## config.mk

```make
export PLATFORM = asap7
export DESIGN_NAME = hit_tracker
export DESIGN_NICKNAME = d
export VERILOG_FILES = /design/src/rtl/wam_pkg.sv /design/src/rtl/edge_detect.sv /design/src/rtl/hit_tracker.sv
export SDC_FILE = /design/constraint.sdc
export NUM_CORES = 1
export LEC_CHECK = 0
export ABC_AREA = 1
export BUFFER_PORTS_ARGS = -buffer_cell BUFx2_ASAP7_75t_R
export CORE_MARGIN = 2
export CORE_UTILIZATION = 41
export CORNER = TC
export CTS_CLUSTER_DIAMETER = 20
export DETAILED_ROUTE_END_ITERATION = 8
export GPL_ROUTABILITY_DRIVEN = 0
export HOLD_SLACK_MARGIN = 12.0
export MAX_ROUTING_LAYER = M5
export RECOVER_POWER = 50
export SLEW_MARGIN = 15
export SYNTH_ARGS = -nofsm -noshare
export SYNTH_HDL_FRONTEND = slang
export SYNTH_SLANG_ARGS = --single-unit
```

## constraint.sdc

```tcl
# times in ps, capacitances in fF
create_clock -name CLOCK_50 -period 720 [get_ports CLOCK_50]
set_input_delay 72 -clock CLOCK_50 [delete_from_list [all_inputs] [get_ports CLOCK_50]]
set_output_delay 72 -clock CLOCK_50 [all_outputs]
set_load 1 [all_outputs]
```

## src/rtl/wam_pkg.sv

```systemverilog
// Shared types and defaults for the whack-a-mole hit tracker.
package wam_pkg;

   localparam int SCORE_W_DEF    = 6;
   localparam int NUM_LIGHTS_DEF = 9;

   typedef enum logic [1:0] {
      ST_IDLE   = 2'd0,
      ST_ARMED  = 2'd1,
      ST_SCORED = 2'd2,
      ST_LOCKED = 2'd3
   } trk_state_t;

endpackage

```

## src/rtl/edge_detect.sv

```systemverilog
// Rising-edge detector for a held key level; stays quiet until the level
// has been seen low once after reset, so a key held through reset is not a press.
module edge_detect (
   input  logic CLOCK_50,
   input  logic reset,
   input  logic sig,
   output logic rise
);

   logic sig_q;
   logic seen_low;

   always_ff @(posedge CLOCK_50 or negedge reset) begin
      if (!reset) begin
         sig_q    <= 1'b0;
         seen_low <= 1'b0;
      end else begin
         sig_q <= sig;
         if (!sig)
            seen_low <= 1'b1;
      end
   end

   assign rise = sig & ~sig_q & seen_low;

endmodule

```

## src/rtl/hit_tracker.sv

```systemverilog
// Scores key presses against the lit position: points, misses and lives.
//   state     | meaning
//   ST_IDLE   | no light armed
//   ST_ARMED  | light lit, not yet hit
//   ST_SCORED | current light already hit
//   ST_LOCKED | out of lives, waiting for clear or reset
module hit_tracker
   import wam_pkg::*;
#(
   parameter int SCORE_W    = SCORE_W_DEF,
   parameter int NUM_LIGHTS = NUM_LIGHTS_DEF
) (
   input  logic               CLOCK_50,
   input  logic               reset,
   input  logic               clear_n,
   input  logic               enable,
   input  logic               use_lives,
   input  logic [1:0]         lives_init,
   input  logic               light_new,
   input  logic [3:0]         light_pos,
   input  logic               valid_key,
   input  logic [3:0]         key,
   output logic [SCORE_W-1:0] total_points,
   output logic [SCORE_W-1:0] misses,
   output logic [1:0]         lives_left,
   output logic               hit,
   output logic               out_of_lives
);

   localparam logic [SCORE_W-1:0] CNT_MAX = '1;
   localparam logic [4:0]         NUM_L   = 5'(NUM_LIGHTS);

   trk_state_t         state;
   logic               press;
   logic               key_ok;
   logic [1:0]         n_miss;
   logic [SCORE_W:0]   pts_sum;
   logic [SCORE_W:0]   mis_sum;
   logic [SCORE_W-1:0] pts_next;
   logic [SCORE_W-1:0] mis_next;
   logic [1:0]         lives_next;
   logic               lose_all;

   edge_detect u_key_edge (
      .CLOCK_50 (CLOCK_50),
      .reset    (reset),
      .sig      (valid_key),
      .rise     (press)
   );

   // A light change while armed always costs the outgoing light, and the
   // press in that same cycle is judged against the incoming position.
   always_comb begin
      key_ok     = ({1'b0, key} < NUM_L) && (key == light_pos);
      n_miss     = {1'b0, light_new} + {1'b0, press & ~key_ok};
      pts_sum    = {1'b0, total_points} + {{SCORE_W{1'b0}}, press & key_ok};
      mis_sum    = {1'b0, misses} + {{(SCORE_W-1){1'b0}}, n_miss};
      pts_next   = pts_sum[SCORE_W] ? CNT_MAX : pts_sum[SCORE_W-1:0];
      mis_next   = mis_sum[SCORE_W] ? CNT_MAX : mis_sum[SCORE_W-1:0];
      lose_all   = use_lives && (n_miss != 2'd0) && (lives_left <= n_miss);
      lives_next = lives_left;
      if (use_lives)
         lives_next = lose_all ? 2'd0 : (lives_left - n_miss);
   end

   always_ff @(posedge CLOCK_50 or negedge reset) begin
      if (!reset) begin
         state        <= ST_IDLE;
         total_points <= '0;
         misses       <= '0;
         lives_left   <= 2'd3;
         hit          <= 1'b0;
         out_of_lives <= 1'b0;
      end else if (!clear_n) begin
         state        <= ST_IDLE;
         total_points <= '0;
         misses       <= '0;
         lives_left   <= lives_init;
         hit          <= 1'b0;
         out_of_lives <= 1'b0;
      end else begin
         hit <= 1'b0;
         if (!enable) begin
            // A locked game stays locked; only a clear brings it back.
            if (state != ST_LOCKED)
               state <= ST_IDLE;
         end else begin
            case (state)
               ST_IDLE: begin
                  if (light_new)
                     state <= ST_ARMED;
               end
               ST_ARMED: begin
                  total_points <= pts_next;
                  misses       <= mis_next;
                  lives_left   <= lives_next;
                  if (press && key_ok) begin
                     hit   <= 1'b1;
                     state <= ST_SCORED;
                  end
                  if (lose_all) begin
                     out_of_lives <= 1'b1;
                     state        <= ST_LOCKED;
                  end
               end
               ST_SCORED: begin
                  if (light_new)
                     state <= ST_ARMED;
               end
               ST_LOCKED: ;
               default: state <= ST_IDLE;
            endcase
         end
      end
   end

endmodule

```

# [Word-level counts from Yosys, hierarchy flattened]
# Cells that the tools add are included.
[word_totals] register_bits=20 input_bits=17 output_inout_bits=16 word_cells=71
[classes] add_sub_neg=4 magnitude_cmp=2 eq_ne=12 muxes=28 n_bitwise=6 n_reduce_logical=11
[ops] op="6-bit two-way mux" count=8
[ops] op="2-bit two-way mux" count=11
[ops] op="1-bit two-way mux" count=8
[ops] op="2-bit by 1-bit inequality test with 1-bit output, second input constant" count=4
[ops] op="4-bit by 3-bit inequality test with 1-bit output, second input constant" count=2
[ops] op="6-bit by 1-bit adder with 7-bit output" count=1
[ops] op="6-bit by 2-bit adder with 7-bit output" count=1
[ops] op="3-bit AND reduction" count=2
[ops] op="5-bit inequality test, second input constant" count=1
[ops] op="1-bit AND" count=4
[ops] op="4-bit == test" count=1
[ops] op="1-bit logical AND" count=4
[ops] op="4-bit less-than comparator, second input constant" count=1
[ops] op="2-bit one-hot mux with 2 select lines" count=1
[ops] op="4-bit AND reduction" count=1
[ops] op="3-bit by 1-bit inequality test with 1-bit output, second input constant" count=1
[ops] op="1-bit by 1-bit adder with 2-bit output" count=1
[ops] op="2-bit by 1-bit == test with 1-bit output, second input constant" count=1
[ops] op="2-bit == test, second input constant" count=1
[ops] op="2-bit less-or-equal comparator" count=1
[ops] op="2-bit logical NOT" count=1
[ops] op="2-bit inequality test, second input constant" count=1
[ops] op="1-bit NOT" count=2
[ops] op="2-bit AND reduction" count=1
[ops] op="3 further kinds" count=3

# [Longest topological paths before layout]
# Gate-level depths: netlist (run 1).
[depth] ltp_word=13 mapped_depth=12 ltp_nobuf=12

# [Cells and area by module]
# A second synthesis (run 1) with hierarchy kept.
[unflattened] hier_cells=146 area_unflattened_um2=20.325
[modules_own_cells] mod="hit_tracker" instances=1 cells_each=140 area_each_um2=19.144 seq_area_each_um2=6.823
[modules_own_cells] mod="edge_detect" instances=1 cells_each=6 area_each_um2=1.181 seq_area_each_um2=0.758

# [Least setup slack after synthesis (run 1)]
# Ideal clock, no wire load.
[synth_path] kind="in2reg" from="input port light_pos[2]" to="register misses[0]" setup_time_ps=22.7 arrival_time_ps=335.4 t_required_ps=697.3 slack_ps=361.9 stages=11 path_buffers=0 cell_sequence="XOR2x2 NOR2x2 AND3x2 NOR2x2 FAx1 NOR2x1 AND3x1 AND3x1 INVx1 NAND2x1 AO32x1"
[synth_between] elab_chain_cells=10
[synth_rtl] item="start: declaration" line="hit_tracker.sv:20" source="input logic [3:0] light_pos,"
[synth_rtl] item="4-bit == test" line="hit_tracker.sv:54" source="key_ok = ({1'b0, key} < NUM_L) && (key == light_pos);"
[synth_rtl] item="1-bit logical AND" line="hit_tracker.sv:54"
[synth_rtl] item="1-bit NOT" line="hit_tracker.sv:55" source="n_miss = {1'b0, light_new} + {1'b0, press & ~key_ok};"
[synth_rtl] item="1-bit AND" line="hit_tracker.sv:55"
[synth_rtl] item="1-bit by 1-bit adder with 2-bit output" line="hit_tracker.sv:55"
[synth_rtl] item="6-bit by 2-bit adder with 7-bit output" line="hit_tracker.sv:57" source="mis_sum = {1'b0, misses} + {{(SCORE_W-1){1'b0}}, n_miss};"
[synth_rtl] item="6-bit two-way mux" line="hit_tracker.sv:59" source="mis_next = mis_sum[SCORE_W] ? CNT_MAX : mis_sum[SCORE_W-1:0];"
[synth_rtl] item="6-bit two-way mux" line="hit_tracker.sv:88" source="case (state)"
[synth_rtl] item="6-bit two-way mux" line="hit_tracker.sv:83" source="if (!enable) begin"
[synth_rtl] item="6-bit two-way mux" line="hit_tracker.sv:74" source="end else if (!clear_n) begin"
[synth_rtl] item="end signal: assignment" line="hit_tracker.sv:95" source="misses <= mis_next;"
[synth_rtl] item="end: declaration" line="hit_tracker.sv:24" source="output logic [SCORE_W-1:0] misses,"
# Every way passes these cells. The select of a mux whose other input is x is not followed.
# A chain may end at the register's enable or synchronous reset.

# [Final worst setup path (run 1)]
[layout_path] from="register u_key_edge.seen_low" to="register misses[0]"
[layout_between] elab_chain_cells=8
[layout_rtl] item="start: declaration" line="edge_detect.sv:11" source="logic seen_low;"
[layout_rtl] item="start signal: assignment" line="edge_detect.sv:16" source="seen_low <= 1'b0;"
[layout_rtl] item="start signal: assignment" line="edge_detect.sv:20" source="seen_low <= 1'b1;"
[layout_rtl] item="1-bit AND" line="edge_detect.sv:24" source="assign rise = sig & ~sig_q & seen_low;"
[layout_rtl] item="1-bit AND" line="hit_tracker.sv:55"
[layout_rtl] item="1-bit by 1-bit adder with 2-bit output" line="hit_tracker.sv:55"
[layout_rtl] item="6-bit by 2-bit adder with 7-bit output" line="hit_tracker.sv:57"
[layout_rtl] item="6-bit two-way mux" line="hit_tracker.sv:59"
[layout_rtl] item="6-bit two-way mux" line="hit_tracker.sv:88"
[layout_rtl] item="6-bit two-way mux" line="hit_tracker.sv:83"
[layout_rtl] item="6-bit two-way mux" line="hit_tracker.sv:74"
# Every way passes these cells. The select of a mux whose other input is x is not followed.

==> results.sh, run 1 <==
export IMPL_clk_latency_ps=46
export IMPL_routedLengthm2_um=153
export IMPL_hold_slack_ps=23.86
export IMPL_rsz0062_at_grt="no"
export IMPL_max_cap_violations=0
export IMPL_min_period_ps=361.1
export IMPL_ir_worst_vdd_v=0.0006258
export IMPL_crit_buf_inv=1
export IMPL_finalHoldViolations=0
export IMPL_final_antenna_net_count=0
export IMPL_diodes=0
export IMPL_wl_per_cell_um=1.608
export IMPL_powerDensity_nw_per_um2=2310
export IMPL_syn_area_um2=19.64
export IMPL_cts_hold_buf=0
export IMPL_grt_pass1_vias=1358
export IMPL_nNetsFinal=216
export IMPL_synth_comb_area_leader="simple AND/OR/NAND/NOR gates"
export IMPL_report_final_slew_viol_count=0
export IMPL_htreeDepth=1
export IMPL_core_um2=46.29
export IMPL_status="finished, final reports clean"
export IMPL_cpPeakStageDelay_ps=69
export IMPL_cp_startpoint="u_key_edge.seen_low"
export IMPL_yosys_top_cells_area="DFFASRHQNx1 39%, OAI21x1 6.5%, INVx1 6.5%, NAND2x1 4.9%, AND2x2 3.6%"
export IMPL_via_per_inst=5.539
export IMPL_drc=0
export IMPL_cp_end_kind="register"
export IMPL_fin_ws_ps=358.9
export IMPL_slew_limit_headroom=0.7022
export IMPL_dp_cells=242
export IMPL_crit_slowest_cell="DFFASRHQNx1"
export IMPL_min_delay_start="valid_key"
export IMPL_synth_cell_types=26
export IMPL_synth_xor_area_share=0.06830
export IMPL_m4_usage=0.01584
export IMPL_ys_seq_elements=20
export IMPL_initial_core_util=0.4243
export IMPL_crit_fanout=4
export IMPL_postCtsSetupBuffers=0
export IMPL_grt_overflow_total=0
export IMPL_syn_area_per_cell_um2=0.1393
export IMPL_synth_simple_gate_area_frac=0.2524
export IMPL_synth_top_area_share=0.3860
export IMPL_cts_made_buffers=3
export IMPL_critical_path_most_common_cell="AND3x1"
export IMPL_clock_sinks=20
export IMPL_dr_wl_m4_um=28
export IMPL_grt_pass1_wl_um=650
export IMPL_io_pins=33
export IMPL_dp_slack_ps=326.7
export IMPL_die_x_um=10.92
export IMPL_cts_tree="built"
export IMPL_clockBufferDepth=2
export IMPL_die_y_um=10.92
export IMPL_ys_seq_area_frac=0.3860
export IMPL_critical_path_class="register to register"
export IMPL_max_freq_mhz=2769
export IMPL_setup_violations=0
export IMPL_die_area_um2=119.3
export IMPL_post_cts_resize_count=0
export IMPL_globalRouteTotalUtil=0.05473
export IMPL_areaGrowthSynthToFinish_pct=24.65
export IMPL_critical_path_startpoint_type="register"
export IMPL_yosys_warnings=1
export IMPL_hold_class="input pin to register"
export IMPL_grt_util_m2=0.09043
export IMPL_yosys_area_share_adder=0.02079
export IMPL_wl_m3_um=187
export IMPL_busiest_layer="M2"
export IMPL_cts_root_buf="BUFx2"
export IMPL_synth_top_area_cell="DFFASRHQNx1"
export IMPL_rows=25
export IMPL_final_cell_count_no_fill=245
export IMPL_tightest_slew_ps=95.29
export IMPL_fillers=261
export IMPL_dp_hpwl_um=326.3
export IMPL_tns_ps=0
export IMPL_critPathRequiredTime_ps=750
export IMPL_drtIter0Drc=53
export IMPL_drive_gt1_frac=0.3333
export IMPL_finalCritPeriodShare=0.5016
export IMPL_wl_um=394
export IMPL_use_m3=0.07965
export IMPL_skew_ps=3.730
export IMPL_cp_top_family="simple AND/OR/NAND/NOR gates"
export IMPL_leakage_nw=16.95
export IMPL_clk_pin_slew_ps=34
export IMPL_cp_arrival_ps=391
export IMPL_r2r_start="u_key_edge.seen_low"
export IMPL_synthCells=141
export IMPL_drtPass1Iterations=2
export IMPL_synth_compound_area_frac=0.1997
export IMPL_vias=1357
export IMPL_port_buffers=32
export IMPL_grt_max_degree=21
export IMPL_worstPathCellList="OR3x4, NOR2x2, FAx1, NOR2x1, AND3x1, AND3x1, INVx1, NAND2x1, AO32x1"
-- report_power, final --
| part | leakage [nW] | total [mW] | switching [mW] | internal (mW) |
|---|---|---|---|---|
| sequential | 3.04 | 0.0231 | 0.000932 | 0.0221 |
| combinational | 13.7 | 0.0193 | 0.0106 | 0.00866 |
| clock | 0.205 | 0.0141 | 0.00977 | 0.00437 |
| total | 17.0 | 0.0565 | 0.0213 | 0.0352 |
-- layout make-up --
| type | count | area, um^2 | share of cell area |
|---|---|---|---|
| Sequential cell | 20 | 7.582 | 0.3097 |
| Multi-Input combinational cell | 89 | 10.63 | 0.4342 |
| Inverter | 31 | 1.385 | 0.05658 |
| Clock buffer | 3 | 0.2187 | 0.008934 |
| Timing Repair Buffer | 32 | 2.333 | 0.09529 |
| Tap cell | 50 | 1.458 | 0.05956 |
| Tie cell | 20 | 0.8748 | 0.03574 |
-- state kept, by name, indices dropped and copies added, names as in the netlist --
register	flops
hit	1
lives_left	2
misses	6
out_of_lives	1
state	2
total_points	6
u_key_edge.seen_low	1
u_key_edge.sig_q	1
-- path summary, 6_finish.rpt --
kind                            slack (ps)  cells past startpoint                   to
worst max-delay path                   359                      9            misses[0]
worst min-delay path                    24                      1     u_key_edge.sig_q
worst max register to register         359                      9            misses[0]
worst min register to register          54                      1  u_key_edge.seen_low
max in group asynchronous              636                      1        lives_left[1]
min in group asynchronous               33                      1            misses[4]
-- metrics by stage --
| step | power, mW | utilization | area, um^2 |
|---|---|---|---|
| global route | 0.05877 | 0.5288 | 24.48 |
| CTS | 0.05714 | 0.5288 | 24.48 |
| global placement | 0.04308 | 0.5241 | 24.26 |
| finish | 0.05654 | 0.5288 | 24.48 |
| floorplan | 0.03792 | - | 20.47 |
| detailed placement | 0.04324 | 0.5241 | 24.26 |
-- cell usage in the layout, fill, tap and decap left out, types with 4 or more instances in the layout --
master	synthesis	layout
BUFx2	0	35
AO32x1	6	6
DFFASRHQNx1	20	20
AO21x1	6	6
INVx1	29	29
XOR2x1	4	4
AND3x1	5	5
NAND2x1	11	11
XOR2x2	4	4
TIEHIx1	1	20
AND2x2	8	8
AOI21x1	5	5
NOR2x1	8	8
OAI21x1	11	11
-- cell families (layout without fill, tap and decap cells) --
kind of cell | after synthesis | after routing
compound gates | 35 | 35
xor+xnor | 8 | 8
fa+ha+maj | 2 | 2
buf+inv | 31 | 66
flops | 20 | 20
other cells | 1 | 20
simple gates | 44 | 44
-- synthesized netlist by cell type --
cell type and n:
AND2x2 8, OAI21x1 11, NOR2x2 3, AND3x1 5, NAND3x2 1, NOR3x2 2, XOR2x2 4, INVx1 29
OA21x2 3, AND2x4 2, AO21x1 6, AO21x2 1, NOR2x1 8, XOR2x1 4, AND3x2 1, AO22x1 1
AOI21x1 5, FAx1 2, NAND3x1 2, OR3x4 1, AO32x1 6, TIEHIx1 1, DFFASRHQNx1 20, INVx2 2
NAND2x1 11, AO22x2 2
-- layer usage --
metal / up-vias / part of all wire
M1: 529 / -
M3: 60 / 0.47
M4: 21 / 0.071
M6: 0 / 0
M5: 0 / 0.061
M2: 747 / 0.39
M7: - / 0
No activity file was read; power rests on OpenSTA's default activity.
==> run 2, diff against run 1 <==
==> constraint.sdc (replaced) <==
# times in ps, capacitances in fF
create_clock -name CLOCK_50 -period 350 [get_ports CLOCK_50]
set_input_delay 35 -clock CLOCK_50 [delete_from_list [all_inputs] [get_ports CLOCK_50]]
set_output_delay 35 -clock CLOCK_50 [all_outputs]
set_load 1 [all_outputs]
==> results.sh, run 2 (same netlist as run 1, synthesis figures left out) <==
export IMPL_dp_cells=244
export IMPL_grt_max_degree=19
export IMPL_dr_wl_m4_um=47
export IMPL_finalHoldViolations=0
export IMPL_max_cap_violations=0
export IMPL_hold_class="input pin to register"
export IMPL_cp_end_kind="register"
export IMPL_placed_area_um2=24.44
export IMPL_clockBufferDepth=2
export IMPL_critPathRequiredTime_ps=380
export IMPL_critical_path_startpoint_type="register"
export IMPL_grt_overflow_total=0
export IMPL_clk_pin_slew_ps=36
export IMPL_via_per_inst=5.418
export IMPL_initial_core_util=0.4243
export IMPL_clk_latency_ps=48
export IMPL_final_antenna_net_count=0
export IMPL_routedLengthm2_um=140
export IMPL_die_x_um=10.92
export IMPL_drtIter0Drc=21
export IMPL_slew_limit_headroom=0.7123
export IMPL_tns_ps=0
export IMPL_report_final_slew_viol_count=0
export IMPL_max_freq_mhz=3008
export IMPL_fin_ws_ps=17.52
export IMPL_diodes=0
export IMPL_powerDensity_nw_per_um2=5048
export IMPL_areaGrowthSynthToFinish_pct=29.40
export IMPL_skew_ps=4.644
export IMPL_clock_sinks=20
export IMPL_final_common_cell="BUFx2"
export IMPL_combinationalPowerShare=0.321
export IMPL_drc=0
export IMPL_rows=25
export IMPL_drive_gt1_frac=0.3689
export IMPL_final_cell_count_no_fill=256
export IMPL_rsz0062_at_grt="no"
export IMPL_port_buffers=32
export IMPL_cts_tree="built"
export IMPL_die_y_um=10.92
export IMPL_tightest_slew_ps=92.07
export IMPL_htreeDepth=1
export IMPL_final_cell_area_um2=25.41
export IMPL_cts_made_buffers=3
export IMPL_totalPowerFinal_mw=0.1283
export IMPL_io_pins=33
export IMPL_wl_m3_um=191
export IMPL_top_regs="misses: 6 flops, total_points: 6 flops"
export IMPL_vias=1387
export IMPL_setup_violations=0
export IMPL_dp_hpwl_um=325
export IMPL_clockPowerShare=0.309
export IMPL_sw_frac_of_total=0.3535
export IMPL_critical_path_class="register to register"
export IMPL_drtPass1Iterations=3
export IMPL_dp_slack_ps=19.97
export IMPL_cts_root_buf="BUFx2"
export IMPL_postCtsSetupBuffers=0
export IMPL_leakage_nw=18.14
export IMPL_wl_um=404
export IMPL_crit_fanout=4
export IMPL_ir_worst_vdd_v=0.001748
export IMPL_final_cell_mix="43 x BUFx2, 29 x INVx1, 20 x DFFASRHQNx1, 20 x TIEHIx1"
export IMPL_min_period_ps=332.5
export IMPL_core_um2=46.29
export IMPL_status="finished, final reports clean"
export IMPL_die_area_um2=119.3
export IMPL_globalRouteTotalUtil=0.05709
export IMPL_nNetsFinal=226
export IMPL_grt_pass1_vias=1479
export IMPL_p_sw_mw=0.04536
export IMPL_grt_pass1_wl_um=681
export IMPL_wl_per_cell_um=1.578
export IMPL_p_int_mw=0.08292
export IMPL_seqPwrFrac=0.370
export IMPL_finalCritPeriodShare=0.9500
export IMPL_cp_arrival_ps=363
==> run 2: cell types whose count changed in the layout (fill, tap and decap cells not counted), sizes merged <==
| cell | change |
|---|---|
| BUF | +11 |
==> run 2: what timing repair did <==
item,4_1_cts,5_1_grt
hold endpoints to repair,24,0
hold buffers,8,0
resized for setup,0,0
==> run 2: layout make-up <==
class,instances,area (um^2)
inverter,31,1.385
clock buffer,4,0.3937
tap,50,1.458
timing repair buffer,42,3.091
tie,20,0.8748
fill,273,20.88
sequential,20,7.582
multi-input combinational,89,10.63
==> run 2: stage by stage <==
step           utilization  hold WS [ps]
3_3_place_gp        0.5279         43.62
3_5_place_dp        0.5279         43.64
6_report            0.5490         17.56
2_1_floorplan            -         8.332
4_1_cts             0.5490         15.34
5_1_grt             0.5490         14.09
==> run 2: power groups by stage <==
stage / Clock (mW) / Combinational, mW / Sequential, mW
3_5_place_dp: 0 / 0.0399 / 0.0491
2_1_floorplan: 0 / 0.0293 / 0.0487
4_1_cts: 0.0408 / 0.0417 / 0.0475
3_3_place_gp: 0 / 0.0395 / 0.0490
5_1_grt: 0.0426 / 0.0437 / 0.0477
6_report: 0.0397 / 0.0412 / 0.0474
==> run 2: layer usage <==
metal	vias up	share of wire	GRT usage
M3	79	0.47	0.08445
M5	0	0.059	0.02036
M1	551	-	-
M2	734	0.35	0.09035
M7	-	0	-
M6	0	0	-
M4	23	0.12	0.01980
==> run 2: final timing paths <==
path,startpoint,to,slack [ps],cells after the start
worst max-delay path,u_key_edge.seen_low,misses[0],18,9
max in group asynchronous,reset,misses[1],259,5
min in group asynchronous,reset,lives_left[1],22,4
worst min-delay path,lives_init[1],lives_left[1],18,3
worst max register to register,u_key_edge.seen_low,misses[0],18,9
worst min register to register,u_key_edge.seen_low,u_key_edge.seen_low,54,1
==> run 2: worst max-delay path, stage by stage, from the launching register on <==
cell	delay, ps
DFFASRHQNx1	70
OR3x4	59
NOR2x2	19
FAx1	25
NOR2x1	19
AND3x1	30
AND3x1	26
INVx1	24
NAND2x1	17
AO32x1	25
==> run 3, diff against run 2 <==
--- a/config.mk
+++ b/config.mk
@@ -15,6 +15,7 @@
 export GPL_ROUTABILITY_DRIVEN = 0
 export HOLD_SLACK_MARGIN = 12.0
 export MAX_ROUTING_LAYER = M5
+export PLACE_DENSITY = 0.66
 export RECOVER_POWER = 50
 export SLEW_MARGIN = 15
 export SYNTH_ARGS = -nofsm -noshare
==> constraint.sdc (replaced) <==
# times in ps, capacitances in fF
create_clock -name CLOCK_50 -period 302 [get_ports CLOCK_50]
set_input_delay 30.2 -clock CLOCK_50 [delete_from_list [all_inputs] [get_ports CLOCK_50]]
set_output_delay 30.2 -clock CLOCK_50 [all_outputs]
set_load 10 [all_outputs]
==> results.sh, run 3 (same netlist as run 1, synthesis figures left out) <==
export IMPL_tightest_slew_ps=88.10
export IMPL_drtIter0Drc=38
export IMPL_top_regs="misses: 6 flops, total_points: 6 flops"
export IMPL_clockBufferDepth=2
export IMPL_initial_core_util=0.4243
export IMPL_skew_ps=3.868
export IMPL_drive_gt1_frac=0.4155
export IMPL_cp_startpoint="u_key_edge.seen_low"
export IMPL_final_antenna_net_count=0
export IMPL_dp_hpwl_um=327.9
export IMPL_slew_limit_headroom=0.7247
export IMPL_leakage_nw=20.10
export IMPL_wl_um=407
export IMPL_max_freq_mhz=3206
export IMPL_drc=0
export IMPL_cp_arrival_ps=342
export IMPL_cp_end_kind="register"
export IMPL_powerDensity_nw_per_um2=6047
export IMPL_report_final_slew_viol_count=0
export IMPL_vias=1433
export IMPL_dp_slack_ps=-8.316
export IMPL_crit_buf_inv=1
export IMPL_finalCritPeriodShare=1.033
export IMPL_ir_worst_vdd_v=0.001940
export IMPL_htreeDepth=1
export IMPL_grt_overflow_total=0
export IMPL_wl_per_cell_um=1.513
export IMPL_crit_fanout=4
export IMPL_violations="setup timing"
export IMPL_rsz0062_at_grt="yes"
export IMPL_io_pins=33
export IMPL_fin_util=0.5757
export IMPL_fillers=253
export IMPL_hold_slack_ps=14.67
export IMPL_clk_latency_ps=47
export IMPL_fin_ws_ps=-9.879
export IMPL_cp_top_family="simple AND/OR/NAND/NOR gates"
export IMPL_die_y_um=10.92
export IMPL_multi_input_area_um2=10.75
export IMPL_hold_class="input pin to async pin"
export IMPL_drtPass1Iterations=3
export IMPL_cpPeakStageDelay_ps=67
export IMPL_cts_made_buffers=3
export IMPL_die_x_um=10.92
export IMPL_core_um2=46.29
export IMPL_final_common_cell="BUFx2"
export IMPL_setup_violations=4
export IMPL_diodes=0
export IMPL_max_cap_violations=0
export IMPL_final_cell_mix="45 x BUFx2, 28 x INVx1, 20 x DFFASRHQNx1, 20 x TIEHIx1, 13 x BUFx3"
export IMPL_areaGrowthSynthToFinish_pct=35.71
export IMPL_critical_path_class="register to register"
export IMPL_critPathRequiredTime_ps=332
export IMPL_final_cell_count_no_fill=269
export IMPL_globalRouteTotalUtil=0.05505
export IMPL_clock_sinks=20
export IMPL_cts_root_buf="BUFx2"
export IMPL_post_cts_resize_count=0
export IMPL_min_period_ps=311.9
export IMPL_clk_pin_slew_ps=36
export IMPL_die_area_um2=119.3
export IMPL_worstPathCellList="OR3x4, NOR2x2, FAx1, NOR2x1, AND3x4, AND3x1, INVx2, NAND2x1, AO32x1"
export IMPL_crit_cells=9
export IMPL_grt_max_degree=19
export IMPL_status="finished with violations"
export IMPL_crit_slowest_cell="DFFASRHQNx1"
export IMPL_totalPowerFinal_mw=0.1612
export IMPL_port_buffers=32
export IMPL_grt_pass1_wl_um=666
export IMPL_grt_pass1_vias=1403
export IMPL_finalHoldViolations=0
export IMPL_critical_path_startpoint_type="register"
export IMPL_r2r_start="u_key_edge.seen_low"
export IMPL_rows=25
export IMPL_dp_cells=254
export IMPL_nNetsFinal=239
export IMPL_via_per_inst=5.327
export IMPL_area_sequential_um2=7.582
export IMPL_r2r_cells=9
export IMPL_cts_tree="built"
run 3: cell types whose count changed in the layout (fill, tap and decap cells not counted), sizes merged:
| cell | before | now |
|---|---|---|
| BUF | 46 | 59 |
run 3: per-layer routing:
layer / track usage / wire length (um)
M4: 0.01716 / 39
M2: 0.08760 / 140
M5: 0.01629 / 22
M7: - / 0
M3: 0.08496 / 205
M6: - / 0
run 3: per-stage QoR:
| step | TNS, ps | area [um^2] |
|---|---|---|
| 2_1_floorplan | -105.2 | 20.60 |
| 3_3_place_gp | -4.356 | 25.44 |
| 3_5_place_dp | -30.27 | 25.44 |
| 4_1_cts | -29.65 | 26.42 |
| 5_1_grt | -60.63 | 26.65 |
| 6_report | -27.77 | 26.65 |
run 3: repair_timing:
item / CTS / global route
pin swaps: 1 / 0
endpoints found under the hold margin: 26 / 1
endpoints found under the setup margin: 4 / 5
setup buffers: 0 / 2
hold buffers: 8 / 1
run 3: final timing paths:
path | end | slack (ps)
min reg2reg | out_of_lives | 71
min | lives_left[1] | 15
max reg2reg | misses[0] | -10
min in group CLOCK_50 | lives_left[0] | 16
max in group asynchronous | total_points[0] | 217
max | misses[0] | -10
run 3: tightest hold or removal path: stages:
cell,delay [ps]
BUFx2,13
BUFx2,16
BUFx2,16
BUFx2,20
run 3: cell type report:
type | count | area share
timing repair buffer | 55 | 0.1575
tie | 20 | 0.03282
tap | 50 | 0.05470
sequential | 20 | 0.2845
inverter | 31 | 0.05252
multi-input combinational | 89 | 0.4032
clock buffer | 4 | 0.01477
run 3: power breakdown:
group	total [mW]	switching (mW)	internal [mW]
Clock	0.0461	0.0247	0.0214
Sequential	0.0550	0.00227	0.0527
Combinational	0.0601	0.0352	0.0249
